File: src/rtl/riv_async_fifo_pkg.sv
// Shared types and pointer arithmetic for the async FIFO side controllers.
// Pointers are {lap, addr}. The addr field counts 0..DEPTH-1 for any DEPTH.
package riv_async_fifo_pkg;

    localparam int unsigned PTR_MAX_W = 17;

    typedef logic [PTR_MAX_W-1:0] ptr_max_t;

    typedef enum logic [1:0] {
        P_IDLE     = 2'd0,
        P_LOAD     = 2'd1,
        P_WAIT_LOW = 2'd2,
        P_REQ      = 2'd3
    } pub_fsm_t;

    typedef enum logic [1:0] {
        R_IDLE = 2'd0,
        R_ACK  = 2'd1
    } rcv_fsm_t;

    // Next pointer. The last address wraps to 0 and flips the lap bit.
    function automatic ptr_max_t ptr_incr(input ptr_max_t p, input int unsigned depth);
        int unsigned aw      = $clog2(depth);
        ptr_max_t    lap_bit = ptr_max_t'(1) << aw;
        ptr_max_t    mask    = lap_bit - ptr_max_t'(1);
        ptr_max_t    res;
        if ((p & mask) == ptr_max_t'(depth - 1))
            res = (p & lap_bit) ^ lap_bit;
        else
            res = p + ptr_max_t'(1);
        return res;
    endfunction

    // Occupancy from a write pointer and a read pointer, 0..depth.
    function automatic ptr_max_t ptr_level(input ptr_max_t wr, input ptr_max_t rd,
                                           input int unsigned depth);
        int unsigned aw      = $clog2(depth);
        ptr_max_t    lap_bit = ptr_max_t'(1) << aw;
        ptr_max_t    mask    = lap_bit - ptr_max_t'(1);
        ptr_max_t    wa      = wr & mask;
        ptr_max_t    ra      = rd & mask;
        ptr_max_t    res;
        if ((wr & lap_bit) == (rd & lap_bit))
            res = wa - ra;
        else
            res = ptr_max_t'(depth) - ra + wa;
        return res;
    endfunction

endpackage

File: src/rtl/riv_async_fifo_ptr.sv
// Lap-extended pointer counter {lap, addr}. The addr field wraps at DEPTH-1.
module riv_async_fifo_ptr
    import riv_async_fifo_pkg::*;
#(
    parameter  int unsigned DEPTH = 1024,
    localparam int unsigned AW    = $clog2(DEPTH),
    localparam int unsigned PW    = AW + 1
) (
    input  logic          clk,
    input  logic          rst,
    input  logic          inc,
    output logic [PW-1:0] ptr
);

    logic [PW-1:0] r_ptr;
    logic [PW-1:0] w_ptr_next;

    assign w_ptr_next = PW'(ptr_incr(ptr_max_t'(r_ptr), DEPTH));

    always_ff @(posedge clk) begin
        if (rst)
            r_ptr <= '0;
        else if (inc)
            r_ptr <= w_ptr_next;
    end

    assign ptr = r_ptr;

endmodule

File: src/rtl/riv_async_fifo_side_ctl.sv
// One side of an async FIFO. It owns the local pointer, publishes snapshots with a
// 4-phase handshake, captures the far pointer, and derives level and full/empty.
module riv_async_fifo_side_ctl
    import riv_async_fifo_pkg::*;
#(
    parameter  int unsigned DEPTH    = 1024,
    parameter  bit          IS_WRITE = 1'b1,
    localparam int unsigned AW       = $clog2(DEPTH),
    localparam int unsigned PW       = AW + 1
) (
    input  logic          clk,
    input  logic          rst,
    input  logic          en,
    output logic [AW-1:0] addr,
    output logic [PW-1:0] ptr,
    output logic          flag,
    output logic [PW-1:0] level,
    output logic          err,
    output logic [PW-1:0] snap_ptr,
    output logic          snap_req,
    input  logic          snap_ack,
    input  logic [PW-1:0] rem_ptr,
    input  logic          rem_req,
    output logic          rem_ack
);

    logic [PW-1:0] w_ptr;
    logic [PW-1:0] w_wr;
    logic [PW-1:0] w_rd;
    logic [PW-1:0] w_level;
    logic          w_flag;
    logic          w_inc;

    logic [PW-1:0] r_snap_ptr;
    logic [PW-1:0] r_rem_ptr_q;
    logic          r_snap_req;
    logic          r_rem_ack;
    logic          r_err;
    pub_fsm_t      r_pub_state;
    rcv_fsm_t      r_rcv_state;

    assign w_inc = en & ~w_flag;

    riv_async_fifo_ptr #(
        .DEPTH (DEPTH)
    ) u_ptr (
        .clk (clk),
        .rst (rst),
        .inc (w_inc),
        .ptr (w_ptr)
    );

    // Level depends only on registers, so flag never has a path from en or rem_ptr.
    assign w_wr    = IS_WRITE ? w_ptr : r_rem_ptr_q;
    assign w_rd    = IS_WRITE ? r_rem_ptr_q : w_ptr;
    assign w_level = PW'(ptr_level(ptr_max_t'(w_wr), ptr_max_t'(w_rd), DEPTH));
    assign w_flag  = IS_WRITE ? (w_level == PW'(DEPTH)) : (w_level == '0);

    always_ff @(posedge clk) begin
        if (rst)
            r_err <= 1'b0;
        else
            r_err <= en & w_flag;
    end

    // Publish: snap_ptr is only reloaded after the previous ack was seen, so it is
    // stable for the whole time snap_req is high.
    always_ff @(posedge clk) begin
        if (rst) begin
            r_pub_state <= P_IDLE;
            r_snap_ptr  <= '0;
            r_snap_req  <= 1'b0;
        end else begin
            case (r_pub_state)
                P_IDLE: begin
                    r_snap_req <= 1'b0;
                    if (w_ptr != r_snap_ptr)
                        r_pub_state <= P_LOAD;
                end
                P_LOAD: begin
                    r_snap_ptr  <= w_ptr;
                    r_snap_req  <= 1'b0;
                    r_pub_state <= P_WAIT_LOW;
                end
                P_WAIT_LOW: begin
                    if (!snap_ack) begin
                        r_pub_state <= P_REQ;
                        r_snap_req  <= 1'b1;
                    end else begin
                        r_snap_req  <= 1'b0;
                    end
                end
                P_REQ: begin
                    if (snap_ack) begin
                        r_pub_state <= P_IDLE;
                        r_snap_req  <= 1'b0;
                    end else begin
                        r_snap_req  <= 1'b1;
                    end
                end
                default: begin
                    r_pub_state <= P_IDLE;
                    r_snap_req  <= 1'b0;
                end
            endcase
        end
    end

    always_ff @(posedge clk) begin
        if (rst) begin
            r_rcv_state <= R_IDLE;
            r_rem_ptr_q <= '0;
            r_rem_ack   <= 1'b0;
        end else begin
            case (r_rcv_state)
                R_IDLE: begin
                    if (rem_req) begin
                        r_rem_ptr_q <= rem_ptr;
                        r_rcv_state <= R_ACK;
                        r_rem_ack   <= 1'b1;
                    end else begin
                        r_rem_ack   <= 1'b0;
                    end
                end
                R_ACK: begin
                    if (!rem_req) begin
                        r_rcv_state <= R_IDLE;
                        r_rem_ack   <= 1'b0;
                    end else begin
                        r_rem_ack   <= 1'b1;
                    end
                end
                default: begin
                    r_rcv_state <= R_IDLE;
                    r_rem_ack   <= 1'b0;
                end
            endcase
        end
    end

    assign addr     = w_ptr[AW-1:0];
    assign ptr      = w_ptr;
    assign flag     = w_flag;
    assign level    = w_level;
    assign err      = r_err;
    assign snap_ptr = r_snap_ptr;
    assign snap_req = r_snap_req;
    assign rem_ack  = r_rem_ack;

endmodule

File: config.mk
export PLATFORM = ihp-sg13g2
export DESIGN_NAME = riv_async_fifo_side_ctl
export DESIGN_NICKNAME = d
export VERILOG_FILES = /design/src/rtl/riv_async_fifo_pkg.sv /design/src/rtl/riv_async_fifo_ptr.sv /design/src/rtl/riv_async_fifo_side_ctl.sv
export SDC_FILE = /design/constraint.sdc
export NUM_CORES = 1
export LEC_CHECK = 0
export BUFFER_PORTS_ARGS = -buffer_cell sg13g2_buf_2
export CAP_MARGIN = 5
export CORE_MARGIN = 25
export CORE_UTILIZATION = 25
export DETAILED_ROUTE_END_ITERATION = 6
export PLACE_DENSITY = 0.38
export SLEW_MARGIN = 0
export SYNTH_ARGS = -nofsm -noshare
export SYNTH_HDL_FRONTEND = slang
export SYNTH_SLANG_ARGS = --single-unit
File: constraint.sdc
create_clock -name clk -period 4.7 [get_ports clk]
set_input_delay 0.94 -clock clk [delete_from_list [all_inputs] [get_ports clk]]
set_output_delay 0.94 -clock clk [all_outputs]
set_load 0.01 [all_outputs]
* Yosys cells after proc, flatten, opt, wreduce, memory -nomap -nowiden
Index checks and enable logic that the tools add are counted.
Word-level totals: flip-flop bits (word level) 40, input bits 16, output and inout port bits 47, word-level logic and storage cells 51
Operators by class: $add $sub $neg 4, equal/unequal tests 13, multiplexer cells 12, bitwise operators 5, reductions and logical operators 9
Operators with widths (count):
- 2-to-1 mux 11 bit | 2
- adder 11 x 1 -> 11 bit (second input constant) | 1
- adder 11 bit | 1
- == test 11 bit (second input constant) | 1
- != test 11 bit | 1
- subtractor 10 x 10 -> 11 bit | 1
- subtractor 11 x 10 -> 11 bit (first input constant) | 1
- == test 10 bit (second input constant) | 1
- 2-to-1 mux 2 bit | 5
- != test 2 bit (second input constant) | 5
- one-hot mux 2 bit (4 select lines) | 1
- OR reduction 2 bit | 4
- == test 2 x 1 -> 1 bit (second input constant) | 2
- == test 2 bit (second input constant) | 2
- logical NOT 2 bit | 2
- one-hot mux 2 bit (2 select lines) | 1
- AND reduction 2 bit | 2
- NOT 1 bit | 3
- AND reduction 3 bit | 1
- AND 1 bit | 2
- 2-to-1 mux 1 bit | 2
- one-hot mux 1 bit (2 select lines) | 1
- == test 1 bit | 1

* Depth between registers and ports, before layout
Gate-level depths: netlist (run 1).
depth after elaboration 6, depth in mapped cells 13, mapped depth without buffers 9

* Hierarchy
From an unflattened synthesis (run 1), not the netlist that was laid out.
Unflattened totals: cell total of the unflattened synthesis 292, area, all modules 4309.2 µm²
Modules (own cells, without submodules):
- riv_async_fifo_side_ctl | times used 1, cells each 236, area each 3300.4 µm², seq. area each 1371.7 µm²
- riv_async_fifo_ptr | times used 1, cells each 56, area each 1008.8 µm², seq. area each 538.9 µm²

* Worst setup path after synthesis (run 1)
OpenSTA, ideal clock, no wires.
kind flip-flop to output port, start register u_ptr.r_ptr[0], in the netlist u_ptr.ptr[0], end output port flag, arrival 1.558 ns, data required time 3.760 ns, path slack 2.202 ns, cell stages (with the launch flop) 12, buffers on the path 3, path through dfrbpq_1 buf_8 nand2b_2 a221oi_1 buf_2 a21oi_2 o21ai_1 buf_4 xnor2_1 nor3_1 or4_1 and4_1
Between the ends: longest elaborated chain between the ends 3, elaborated cells on any way between the ends 4, classes of those cells add/sub (2); eq/ne (1); mux (1)
RTL lines:
- from (decl) | line riv_async_fifo_ptr.sv:15 | logic [PW-1:0] r_ptr;
- from (signal assigned) | line riv_async_fifo_ptr.sv:24 | r_ptr <= w_ptr_next;
- adder 11 bit or subtractor 10 x 10 -> 11 bit (tied branches) | line riv_async_fifo_pkg.sv:46, riv_async_fifo_pkg.sv:44
- 2-to-1 mux 11 bit (*) | line riv_async_fifo_pkg.sv:43 | if ((wr & lap_bit) == (rd & lap_bit))
- == test 11 bit (*) | line riv_async_fifo_side_ctl.sv:57 | assign w_flag = IS_WRITE ? (w_level == PW'(DEPTH)) : (w_level == '0);
- to (decl) | line riv_async_fifo_side_ctl.sv:16 | output logic flag,
Every way passes the cells marked *; elsewhere a longest branch is shown, timed or not.

* Final worst setup path (run 1)
Same ends and word-level chain as after synthesis.

==> results of run 1 <==
==> cell type report <==
| class | instances | area, µm² |
|---|---|---|
| Timing Repair Buffer | 87 | 743.9 |
| Clock inverter | 1 | 5.443 |
| Inverter | 10 | 54.43 |
| Clock buffer | 9 | 212.3 |
| Multi-Input combinational cell | 268 | 2685 |
| Tie cell | 39 | 283.0 |
| Sequential cell | 39 | 1911 |
| Fill cell | 1342 | 13180 |
==> Yosys cell counts (all sizes together) <==
cell type  number
nand2          60
dfrbpq         39
a21oi          38
buf            34
nor2           30
nor2b          23
xnor2          21
o21ai          15
mux2           11
nand2b         11
nand4          11
inv            10
and4            9
nand3           7
nor3            7
and2            4
or4             4
nand3b          3
or3             3
a221oi          2
and3            2
nor4            2
or2             2
xor2            2
a21o            1
tiehi           1
==> path summary, 6_finish.rpt <==
check | from | end
hold / removal | r_rem_ptr_q[9]$_SDFFE_PP0P_ | r_rem_ptr_q[9]$_SDFFE_PP0P_
setup reg to reg | u_ptr.ptr[0]$_SDFFE_PP0P_ | u_ptr.ptr[0]$_SDFFE_PP0P_
setup / recovery | u_ptr.ptr[0]$_SDFFE_PP0P_ | flag
hold reg to reg | r_rem_ptr_q[9]$_SDFFE_PP0P_ | r_rem_ptr_q[9]$_SDFFE_PP0P_
==> kinds of logic after synthesis <==
kind of cell | Yosys count | share of synthesized area
other | 1 | 0.001467
multiplexers | 11 | 0.04035
buffers and inverters | 44 | 0.06933
flip-flops | 39 | 0.3863
AO/OA/AOI/OAI | 56 | 0.1156
AND/OR/NAND/NOR | 178 | 0.3195
XOR/XNOR | 23 | 0.06750
==> power groups by stage <==
stage	Clock, mW	Combinational [mW]	Sequential (mW)
after global routing	0.266	0.142	0.474
final	0.242	0.124	0.473
after floorplan	0	0.0866	0.475
after CTS	0.251	0.128	0.473
after detailed placement	0	0.127	0.477
after global placement	0	0.128	0.477
==> state kept, by name, indices dropped and copies added (netlist names) <==
register     flops
err              1
u_ptr.ptr       11
rem_ack          1
r_pub_state      2
snap_req         1
snap_ptr        11
r_rem_ptr_q     11
r_rcv_state      1
==> critical path: stages, from the launching register on <==
cell and delay, ns:
dfrbpq_1 0.21, nand2b_2 0.16, a221oi_1 0.39, a21oi_2 0.22, o21ai_1 0.17, buf_1 0.19
or3_1 0.12, a21oi_1 0.03, or4_1 0.29, and4_1 0.15, buf_2 0.09
==> per-layer routing <==
metal	global-route usage	wire, µm
Metal2	0.1103	6171
Metal3	0.08173	5929
Metal4	0.0006134	197
Metal5	0	0
==> metrics by stage <==
step | hold slack [ns] | utilization | setup WS, ns | total power, mW
final | 0.3141 | 0.3091 | 1.533 | 0.8395
after global routing | 0.3480 | 0.3091 | 1.325 | 0.8822
after CTS | 0.3179 | 0.3091 | 1.522 | 0.8516
after detailed placement | 0.3095 | 0.2977 | 1.729 | 0.6043
after global placement | 0.3010 | 0.2977 | 1.791 | 0.6046
after floorplan | 0.2833 | - | 2.202 | 0.5616
==> placed cells by master (no fill, tap or decap), drive strengths merged <==
cell type  count
inv           11
nor2b         23
or3            3
a21oi         38
o21ai         15
and2           4
and3           2
nand3          7
or4            4
a21o           1
nor4           2
tiehi         39
a221oi         2
xnor2         21
mux2          11
nand3b         3
buf           96
nor2          30
nand2         60
dfrbpq        39
or2            2
and4           9
xor2           2
nand2b        11
nor3           7
nand4         11
==> metrics.md, run 1 <==
| Metric | Value |
|---|---|
| Clock share of power | `0.288` |
| Worst Hold Path Cells | `2` |
| # resized after CTS | `0` |
| DR iter-0 viols | `111` |
| Switching power | `0.1826 mW` |
| Drt total wl | `12300 µm` |
| FMAX | `0.3157 GHz` |
| Vias per cell | `5.623` |
| Number of global-route vias before repair | `2717` |
| # port buffers | `62` |
| Sequential-to-total area share from yosys stat | `0.3863` |
| Worst-margin pin slew | `0.4291 ns` |
| Seq pwr share | `0.563` |
| Drt pass-1 iters | `4` |
| Crit Path Class | `reg2out` |
| Cell Area, Synth | `0.004946 mm²` |
| Mapped Cells | `352` |
| Yosys top cell area share | `0.3863` |
| HP Class | `reg2reg` |
| Share of cells above drive strength 1 | `0.1788` |
| Post-route cell area | `0.005895 mm²` |
| Warnings, synthesis | `1` |
| Via Count | `2547` |
| Combinational share of power | `0.148` |
| Final cell count without fillers | `453` |
| Chip width | `190.7 µm` |
| DRC | `0` |
| Count of final max-slew check failures | `0` |
| Clock latency on the worst-skew pair | `0.18 ns` |
| CTS H-Tree Depth | `3` |
| Synth Area per Inst | `14.05 µm²` |
| CTS buffer count | `9` |
| CTS Sinks | `39` |
| First-pass GRT wire length | `18960 µm` |
| RSZ-0062 raised after global routing | `false` |
| Die area | `0.03635 mm²` |
| #FFs+latches synth | `39` |
| Max-cap viol count | `0` |
| Starting density of the core | `0.2593` |
| Clock buffer depth | `2` |
| Sw Ratio | `0.2175` |
| CTS tree | `done` |
| Hold_buf cts | `0` |
| Internal reg-to-reg setup slack | `2.19 ns` |
| Final setup fails | `0` |
| GP Congestion | `0.5214` |
| Io pins | `63` |
| Max IR drop VDD | `2.449 mV` |
| Setup TNS | `0 ns` |
| Final period util | `0.6739` |
| Die outline height | `190.7 µm` |
| Worst slew margin | `0.8289` |
| Synth cell types | `31` |
| Clock skew | `0.004206 ns` |
| WP data required | `3.76 ns` |
| Crit end category | `primary output` |
| DRT antenna net count | `0` |
| HPWL after DPL | `10080 µm` |
| Internal | `0.6561 mW` |
| GRT overflow | `0` |
| Worst Setup Start Kind | `register` |
| Core area | `0.01907 mm²` |
| Placed cell count | `443` |
| Crit path time final | `3.168 ns` |
| Arrival time worst endpoint | `2.23 ns` |
| Pins over their fanout limit | `0` |
| Root buffer cell | `buf_8` |
| Initial antenna violation count | `0` |
| Largest net degree at the start of global routing | `9` |
| Static leakage | `836.7 nW` |
| DR WL/cell | `27.15 µm` |
| Largest cells by area after synthesis | `dfrbpq_1, nand2_1, xnor2_1, a21oi_1, nor2_1` |
| Final nets | `470` |
| Status | `finished clean` |
| Layout area overhead | `19.19%` |
| Pwr/cell area | `142.4 mW/mm²` |
| # Taps | `0` |
| Worst-path clk slew | `0.03 ns` |
| All-Layer GR Usage | `0.04743` |
| Cells on worst reg2reg path | `11` |
| DP Area | `0.005677 mm²` |
| Number of core rows | `36` |
| Antenna cells | `0` |
| Setup Buffers After CTS | `0` |
| Largest area contributor in the netlist | `dfrbpq_1` |
| Hold Fails Final Rpt | `0` |
| Worst Path Max Fanout | `8` |
No activity file was read; power rests on OpenSTA's default activity.
==> run 2, diff against run 1 <==
ABC_AREA = 1   (was unset)
PLACE_DENSITY = 0.39   (was 0.38)
clock period = 3.3 ns   (was 4.7 ns; I/O delays follow)
==> metrics.md, run 2 <==
| Metric | Value |
|---|---|
| Setup TNS | `0 ns (unchanged)` |
| Worst-path clk slew | `0.04 ns (about the same)` |
| DR WL/cell | `24.89 µm (-8.3%)` |
| FMAX | `0.3907 GHz` |
| Clock latency on the worst-skew pair | `0.23 ns (+0.05 ns)` |
| GP Congestion | `0.5192 (-0.42%)` |
| Worst-margin pin slew | `0.3560 ns (-0.07305 ns)` |
| Pwr/cell area | `250.1 mW/mm² (+76%)` |
| Max-cap viol count | `0 (unchanged)` |
| CP Cell Sequence | `inv_1, nand2_2, a21oi_2, nor2b_2, nor2b_2, nand2_2, nand3_1, nand2_1, nand3_1, nand2_2, nand2_1, nand2_1, nand2_2, nor2_2, nor2b_2, nand2_2, inv_1, buf_2` |
| CP most frequent cell | `nand2_2` |
| Yosys top cell area share | `0.4496 (+0.06335)` |
| Max IR drop VDD | `1.456 mV (-41%)` |
| HP Class | `reg2reg` |
| Largest net degree at the start of global routing | `9 (unchanged)` |
| Synth Area per Inst | `13.62 µm² (-3.1%)` |
| Most frequent cells in the layout | `buf_2, nand2_1, inv_1, dfrbpq_1, tiehi` |
| Metal3 wire length | `5026 µm (-15%)` |
| Crit end category | `primary output` |
| Launch point of the worst reg-to-reg path | `u_ptr.ptr[0]$_SDFFE_PP0P_` |
| HPWL after DPL | `8495 µm (-16%)` |
| Worst Path Max Fanout | `8 (unchanged)` |
| Starting density of the core | `0.2551 (-0.004203)` |
| Cells on worst reg2reg path | `22 (+11)` |
| Crit Path Class | `reg2out` |
| DRT antenna net count | `0 (unchanged)` |
| Worst path max stage delay | `0.29 ns (-0.10 ns)` |
| Setup Buffers After CTS | `0 (unchanged)` |
| Synth cell types | `24 (-23%)` |
| Clock buffer depth | `2 (unchanged)` |
| Crit path time final | `2.560 ns` |
| Wl on Metal2 | `5292 µm (-14%)` |
| Io pins | `63 (unchanged)` |
| Core area | `0.01666 mm² (-13%)` |
| Synth Flop Type | `dfrbpq_1` |
| Final setup fails | `0 (unchanged)` |
| Status | `finished clean` |
| First-pass GRT wire length | `15930 µm (-16%)` |
| Hold Fails Final Rpt | `0 (unchanged)` |
| CTS buffer count | `9 (unchanged)` |
| Multi-input gate area | `0.001929 mm² (-28%)` |
| Antenna cells | `0 (unchanged)` |
| Drt total wl | `10330 µm (-16%)` |
| All-Layer GR Usage | `0.04445 (-0.002979)` |
| Number of global-route vias before repair | `2223 (-18%)` |
| Number of core rows | `34 (-5.6%)` |
| CTS tree | `done` |
| DRC | `0 (unchanged)` |
| Static leakage | `729.4 nW (-13%)` |
| Initial antenna violation count | `0 (unchanged)` |
| Largest area contributor in the netlist | `dfrbpq_1` |
| Chip width | `180.4 µm (-5.4%)` |
| Vias per cell | `4.940 (-12%)` |
| DP Area | `0.005028 mm² (-11%)` |
| Sequential-to-total area share from yosys stat | `0.4496 (+0.06335)` |
| Largest cells by area after synthesis | `dfrbpq_1, nand2_1, a21oi_1, inv_1, o21ai_1` |
| Die outline height | `180.4 µm (-5.4%)` |
| Mapped Cells | `312 (-11%)` |
| Metal4 Wirelength | `13 µm (-93%)` |
| Drt pass-1 iters | `4 (unchanged)` |
| Worst Setup Start Kind | `register` |
| CP max-delay cell | `dfrbpq_1` |
| Root buffer cell | `buf_4` |
| Count of final max-slew check failures | `0 (unchanged)` |
| # resized after CTS | `0 (unchanged)` |
| Pins over their fanout limit | `0 (unchanged)` |
| Final nets | `432 (-8.1%)` |
| Share of cells above drive strength 1 | `0.2120 (+0.03324)` |
| Arrival time worst endpoint | `1.90 ns (-0.33 ns)` |
| DR iter-0 viols | `78 (-30%)` |
| Final period util | `0.7756` |
| Via Count | `2050 (-20%)` |
| Cell Area, Synth | `0.004249 mm² (-14%)` |
| Hold Startpoint | `r_pub_state[1]$_SDFFE_PP0P_` |
| Worst slew margin | `0.8580 (+0.02914)` |
| Clock skew | `0.008803 ns (+0.004597 ns)` |
| RSZ-0062 raised after global routing | `false` |
| Most frequent cells after synthesis | `nand2_1, inv_1, dfrbpq_1` |
| Warnings, synthesis | `1 (unchanged)` |
| Post-route cell area | `0.005164 mm² (-12%)` |
| Most common cell in the synthesized netlist | `nand2_1` |
| Fillers | `1163 (-13%)` |
| #FFs+latches synth | `39 (unchanged)` |
| GRT overflow | `0 (unchanged)` |
| Most common cell after layout, fill and taps aside | `buf_2` |
| # port buffers | `62 (unchanged)` |
| CTS Sinks | `39 (unchanged)` |
| Worst Hold Path Cells | `2 (unchanged)` |
| # Taps | `0 (unchanged)` |
| Die area | `0.03254 mm² (-10%)` |
| Layout area overhead | `21.52%` |
| Critical Path Source | `u_ptr.ptr[0]$_SDFFE_PP0P_` |
| WP data required | `2.64 ns (-1.12 ns)` |
| Sequential Area | `0.001911 mm² (unchanged)` |
| Hold_buf cts | `0 (unchanged)` |
| CTS H-Tree Depth | `3 (unchanged)` |
==> run 2: logic make-up (layout without fill, tap and decap cells) <==
family,Yosys count,after routing,share of synthesized area
AO/OA/AOI/OAI,61,61,0.1340
XOR/XNOR,24,24,0.08198
buffers and inverters,66,131,0.09479
flip-flops,39,39,0.4496
other,1,39,0.001708
AND/OR/NAND/NOR,121,121,0.2378
==> run 2: metrics by stage <==
step | hold WS [ns] | instances | setup WS (ns) | power (mW) | utilization
2_1_floorplan | 0.2874 | 350 | 1.202 | 0.9561 | -
3_3_place_gp | 0.3102 | 405 | 0.9352 | 1.089 | 0.3019
3_5_place_dp | 0.3056 | 405 | 0.9704 | 1.090 | 0.3019
4_1_cts | 0.3145 | 415 | 0.7020 | 1.316 | 0.3100
5_1_grt | 0.3473 | 415 | 0.4663 | 1.377 | 0.3100
6_report | 0.3200 | 415 | 0.7404 | 1.291 | 0.3100
==> run 2: final timing paths <==
path / endpoint / slack [ns]
worst max-delay path: flag / 0.74
worst min-delay path: snap_req$_SDFF_PP0_ / 0.32
worst max register to register: u_ptr.ptr[2]$_SDFFE_PP0P_ / 1.10
worst min register to register: snap_req$_SDFF_PP0_ / 0.32
==> run 2: layout make-up <==
class	count	area share
clock buffer	9	0.02530
clock inverter	1	0.001054
inverter	48	0.05095
multi-input combinational	206	0.3735
sequential	39	0.3700
tie	39	0.05481
timing repair buffer	73	0.1244
==> run 2: critical path, delay by kind of cell (launching register included) <==
family,cells,cell delay (ns)
compound gates,1,0.07
simple gates,14,1.02
flops,1,0.29
buf+inv,3,0.28
==> run 2: report_power, final <==
part	internal, mW	switching [mW]
Sequential	0.734	0.0452
Clock	0.101	0.120
Combinational	0.127	0.164
==> run 2: layer usage <==
metal	track usage	part of all wire
Metal2	0.1032	0.51
Metal3	0.07716	0.49
Metal5	0	0
Metal4	0	0.0013
==> run 3, diff against run 2 <==
PLACE_DENSITY = 0.4   (was 0.39)
clock period = 2.2 ns   (was 3.3 ns; I/O delays follow)
==> metrics.md, run 3 (synthesized netlist as in run 2, its figures left out) <==
| Metric | Value |
|---|---|
| DRC | `0 (unchanged)` |
| First-pass GRT wire length | `15460 µm (-3.0%)` |
| CTS H-Tree Depth | `3 (unchanged)` |
| # Taps | `0 (unchanged)` |
| Crit Path Class | `reg2out` |
| GP Congestion | `0.5021 (-3.3%)` |
| HPWL after DPL | `8381 µm (-1.3%)` |
| Worst-margin pin slew | `0.3297 ns (-0.02631 ns)` |
| Count of final max-slew check failures | `0 (unchanged)` |
| WP data required | `1.76 ns (-0.88 ns)` |
| Crit path time final | `2.086 ns` |
| Number of core rows | `34 (unchanged)` |
| Pwr/cell area | `363.8 mW/mm² (+45%)` |
| Starting density of the core | `0.2551 (unchanged)` |
| Worst setup margin | `0.1137 ns (-0.6267 ns)` |
| Core area | `0.01666 mm² (unchanged)` |
| Clock share of power | `0.165 (-0.007)` |
| Chip width | `180.4 µm (unchanged)` |
| Vias per cell | `4.924 (-0.33%)` |
| CTS tree | `done` |
| CTS Sinks | `39 (unchanged)` |
| Pre-CTS WS | `0.2265 ns (-0.7439 ns)` |
| Layout area overhead | `26.09%` |
| DR iter-0 viols | `73 (-6.4%)` |
| Final nets | `449 (+3.9%)` |
| Crit end category | `primary output` |
| Number of global-route vias before repair | `2309 (+3.9%)` |
| Worst slew margin | `0.8685 (+0.01049)` |
| Io pins | `63 (unchanged)` |
| Most common cell after layout, fill and taps aside | `buf_2` |
| Via Count | `2127 (+3.8%)` |
| Max-cap viol count | `0 (unchanged)` |
| Worst Path Max Fanout | `6 (-2)` |
| Internal | `1.458 mW (+52%)` |
| Arrival time worst endpoint | `1.65 ns (-0.25 ns)` |
| DR WL/cell | `23.61 µm (-5.2%)` |
| Final hold slack | `0.3156 ns (-0.004357 ns)` |
| Drt total wl | `10200 µm (-1.3%)` |
| Clock buffer depth | `2 (unchanged)` |
| Combinational share of power | `0.236 (+0.011)` |
| Root buffer cell | `buf_4` |
| Worst Setup Start Kind | `register` |
| Antenna cells | `0 (unchanged)` |
| RSZ-0062 raised after global routing | `true` |
| Max IR drop VDD | `2.671 mV (+83%)` |
| Pins over their fanout limit | `0 (unchanged)` |
| FMAX | `0.4793 GHz` |
| Hold Fails Final Rpt | `0 (unchanged)` |
| Most frequent cells in the layout | `buf_2, inv_1, nand2_1, tiehi, dfrbpq_1` |
| Clock skew | `0.004428 ns (-0.004375 ns)` |
| Die outline height | `180.4 µm (unchanged)` |
| Sw Ratio | `0.2516 (-0.003199)` |
| Seq pwr share | `0.599 (-0.004)` |
| Largest net degree at the start of global routing | `9 (unchanged)` |
| DRT antenna net count | `0 (unchanged)` |
| Total power | `1.949 mW (+51%)` |
| GRT overflow | `0 (unchanged)` |
| CTS buffer count | `9 (unchanged)` |
| Setup TNS | `0 ns (unchanged)` |
| Initial antenna violation count | `0 (unchanged)` |
| Drt pass-1 iters | `4 (unchanged)` |
| Fillers | `1176 (+1.1%)` |
| Clock latency on the worst-skew pair | `0.23 ns (about the same)` |
| Worst-path clk slew | `0.04 ns (about the same)` |
| Placed cell count | `412 (+1.7%)` |
| Final period util | `0.9483` |
| Switching power | `0.4905 mW (+49%)` |
| Share of cells above drive strength 1 | `0.2454 (+0.03332)` |
| HP Class | `reg2reg` |
| Final cell count without fillers | `432 (+4.1%)` |
| Status | `finished clean` |
| # port buffers | `62 (unchanged)` |
| Final setup fails | `0 (unchanged)` |
| All-Layer GR Usage | `0.04300 (-0.001451)` |
| Die area | `0.03254 mm² (unchanged)` |
| Static leakage | `714.9 nW (-2.0%)` |
run 3: cell types whose count changed in the layout (fill, tap and decap cells not counted), sizes merged:
cell,change
buf,+17
run 3: worst paths after layout:
kind,startpoint,end,slack [ns],depth (start not counted)
worst max-delay path,u_ptr.ptr[2]$_SDFFE_PP0P_,flag,0.11,15
worst min register to register,u_ptr.ptr[1]$_SDFFE_PP0P_,snap_ptr[1]$_SDFFE_PP0P_,0.32,2
worst max register to register,u_ptr.ptr[2]$_SDFFE_PP0P_,u_ptr.ptr[1]$_SDFFE_PP0P_,0.38,18
worst min-delay path,u_ptr.ptr[1]$_SDFFE_PP0P_,snap_ptr[1]$_SDFFE_PP0P_,0.32,2
run 3: timing repair:
item                       CTS  global route
gates cloned                 0             0
setup endpoints to repair    1             1
resized for setup            1            19
hold buffers                 0             0
setup buffers                1             9
pin swaps                    1             3
run 3: layer usage:
metal / track usage / routed length, µm
Metal4: 0 / 13
Metal2: 0.1028 / 5466
Metal3: 0.07234 / 4720
Metal5: 0 / 0
run 3: metrics by stage:
stage | instance area [µm²] | utilization
3_3_place_gp | 5079 | 0.3049
2_1_floorplan | 4525 | -
3_5_place_dp | 5079 | 0.3049
6_report | 5358 | 0.3217
4_1_cts | 5224 | 0.3136
5_1_grt | 5358 | 0.3217
run 3: power groups by stage:
stage,sequential (mW),combinational (mW),clock (mW)
after global placement,1.18,0.461,0
after floorplan,1.18,0.255,0
final,1.17,0.459,0.323
after detailed placement,1.18,0.458,0
after global routing,1.18,0.526,0.372
after CTS,1.17,0.461,0.344
run 3: critical path, cell delays in order (launching register included):
cell      delay, ns
dfrbpq_2       0.21
xnor2_1        0.11
nor2b_2        0.13
nor2b_2        0.05
nand2_2        0.04
nand3_1        0.10
nand2_2        0.05
nand3_1        0.11
nor2b_2        0.13
nor2_2         0.05
nand2_2        0.06
nor2_2         0.05
nor2b_2        0.11
nand2_2        0.10
inv_2          0.05
buf_8          0.07
run 3: layout make-up:
type	instances	area, µm²	share of cell area
tie	39	283.0	0.05283
sequential	39	1921	0.3586
clock inverter	1	5.443	0.001016
clock buffer	9	130.6	0.02438
multi-input combinational	206	1965	0.3667
inverter	48	272.2	0.05080
timing repair buffer	90	780.2	0.1456
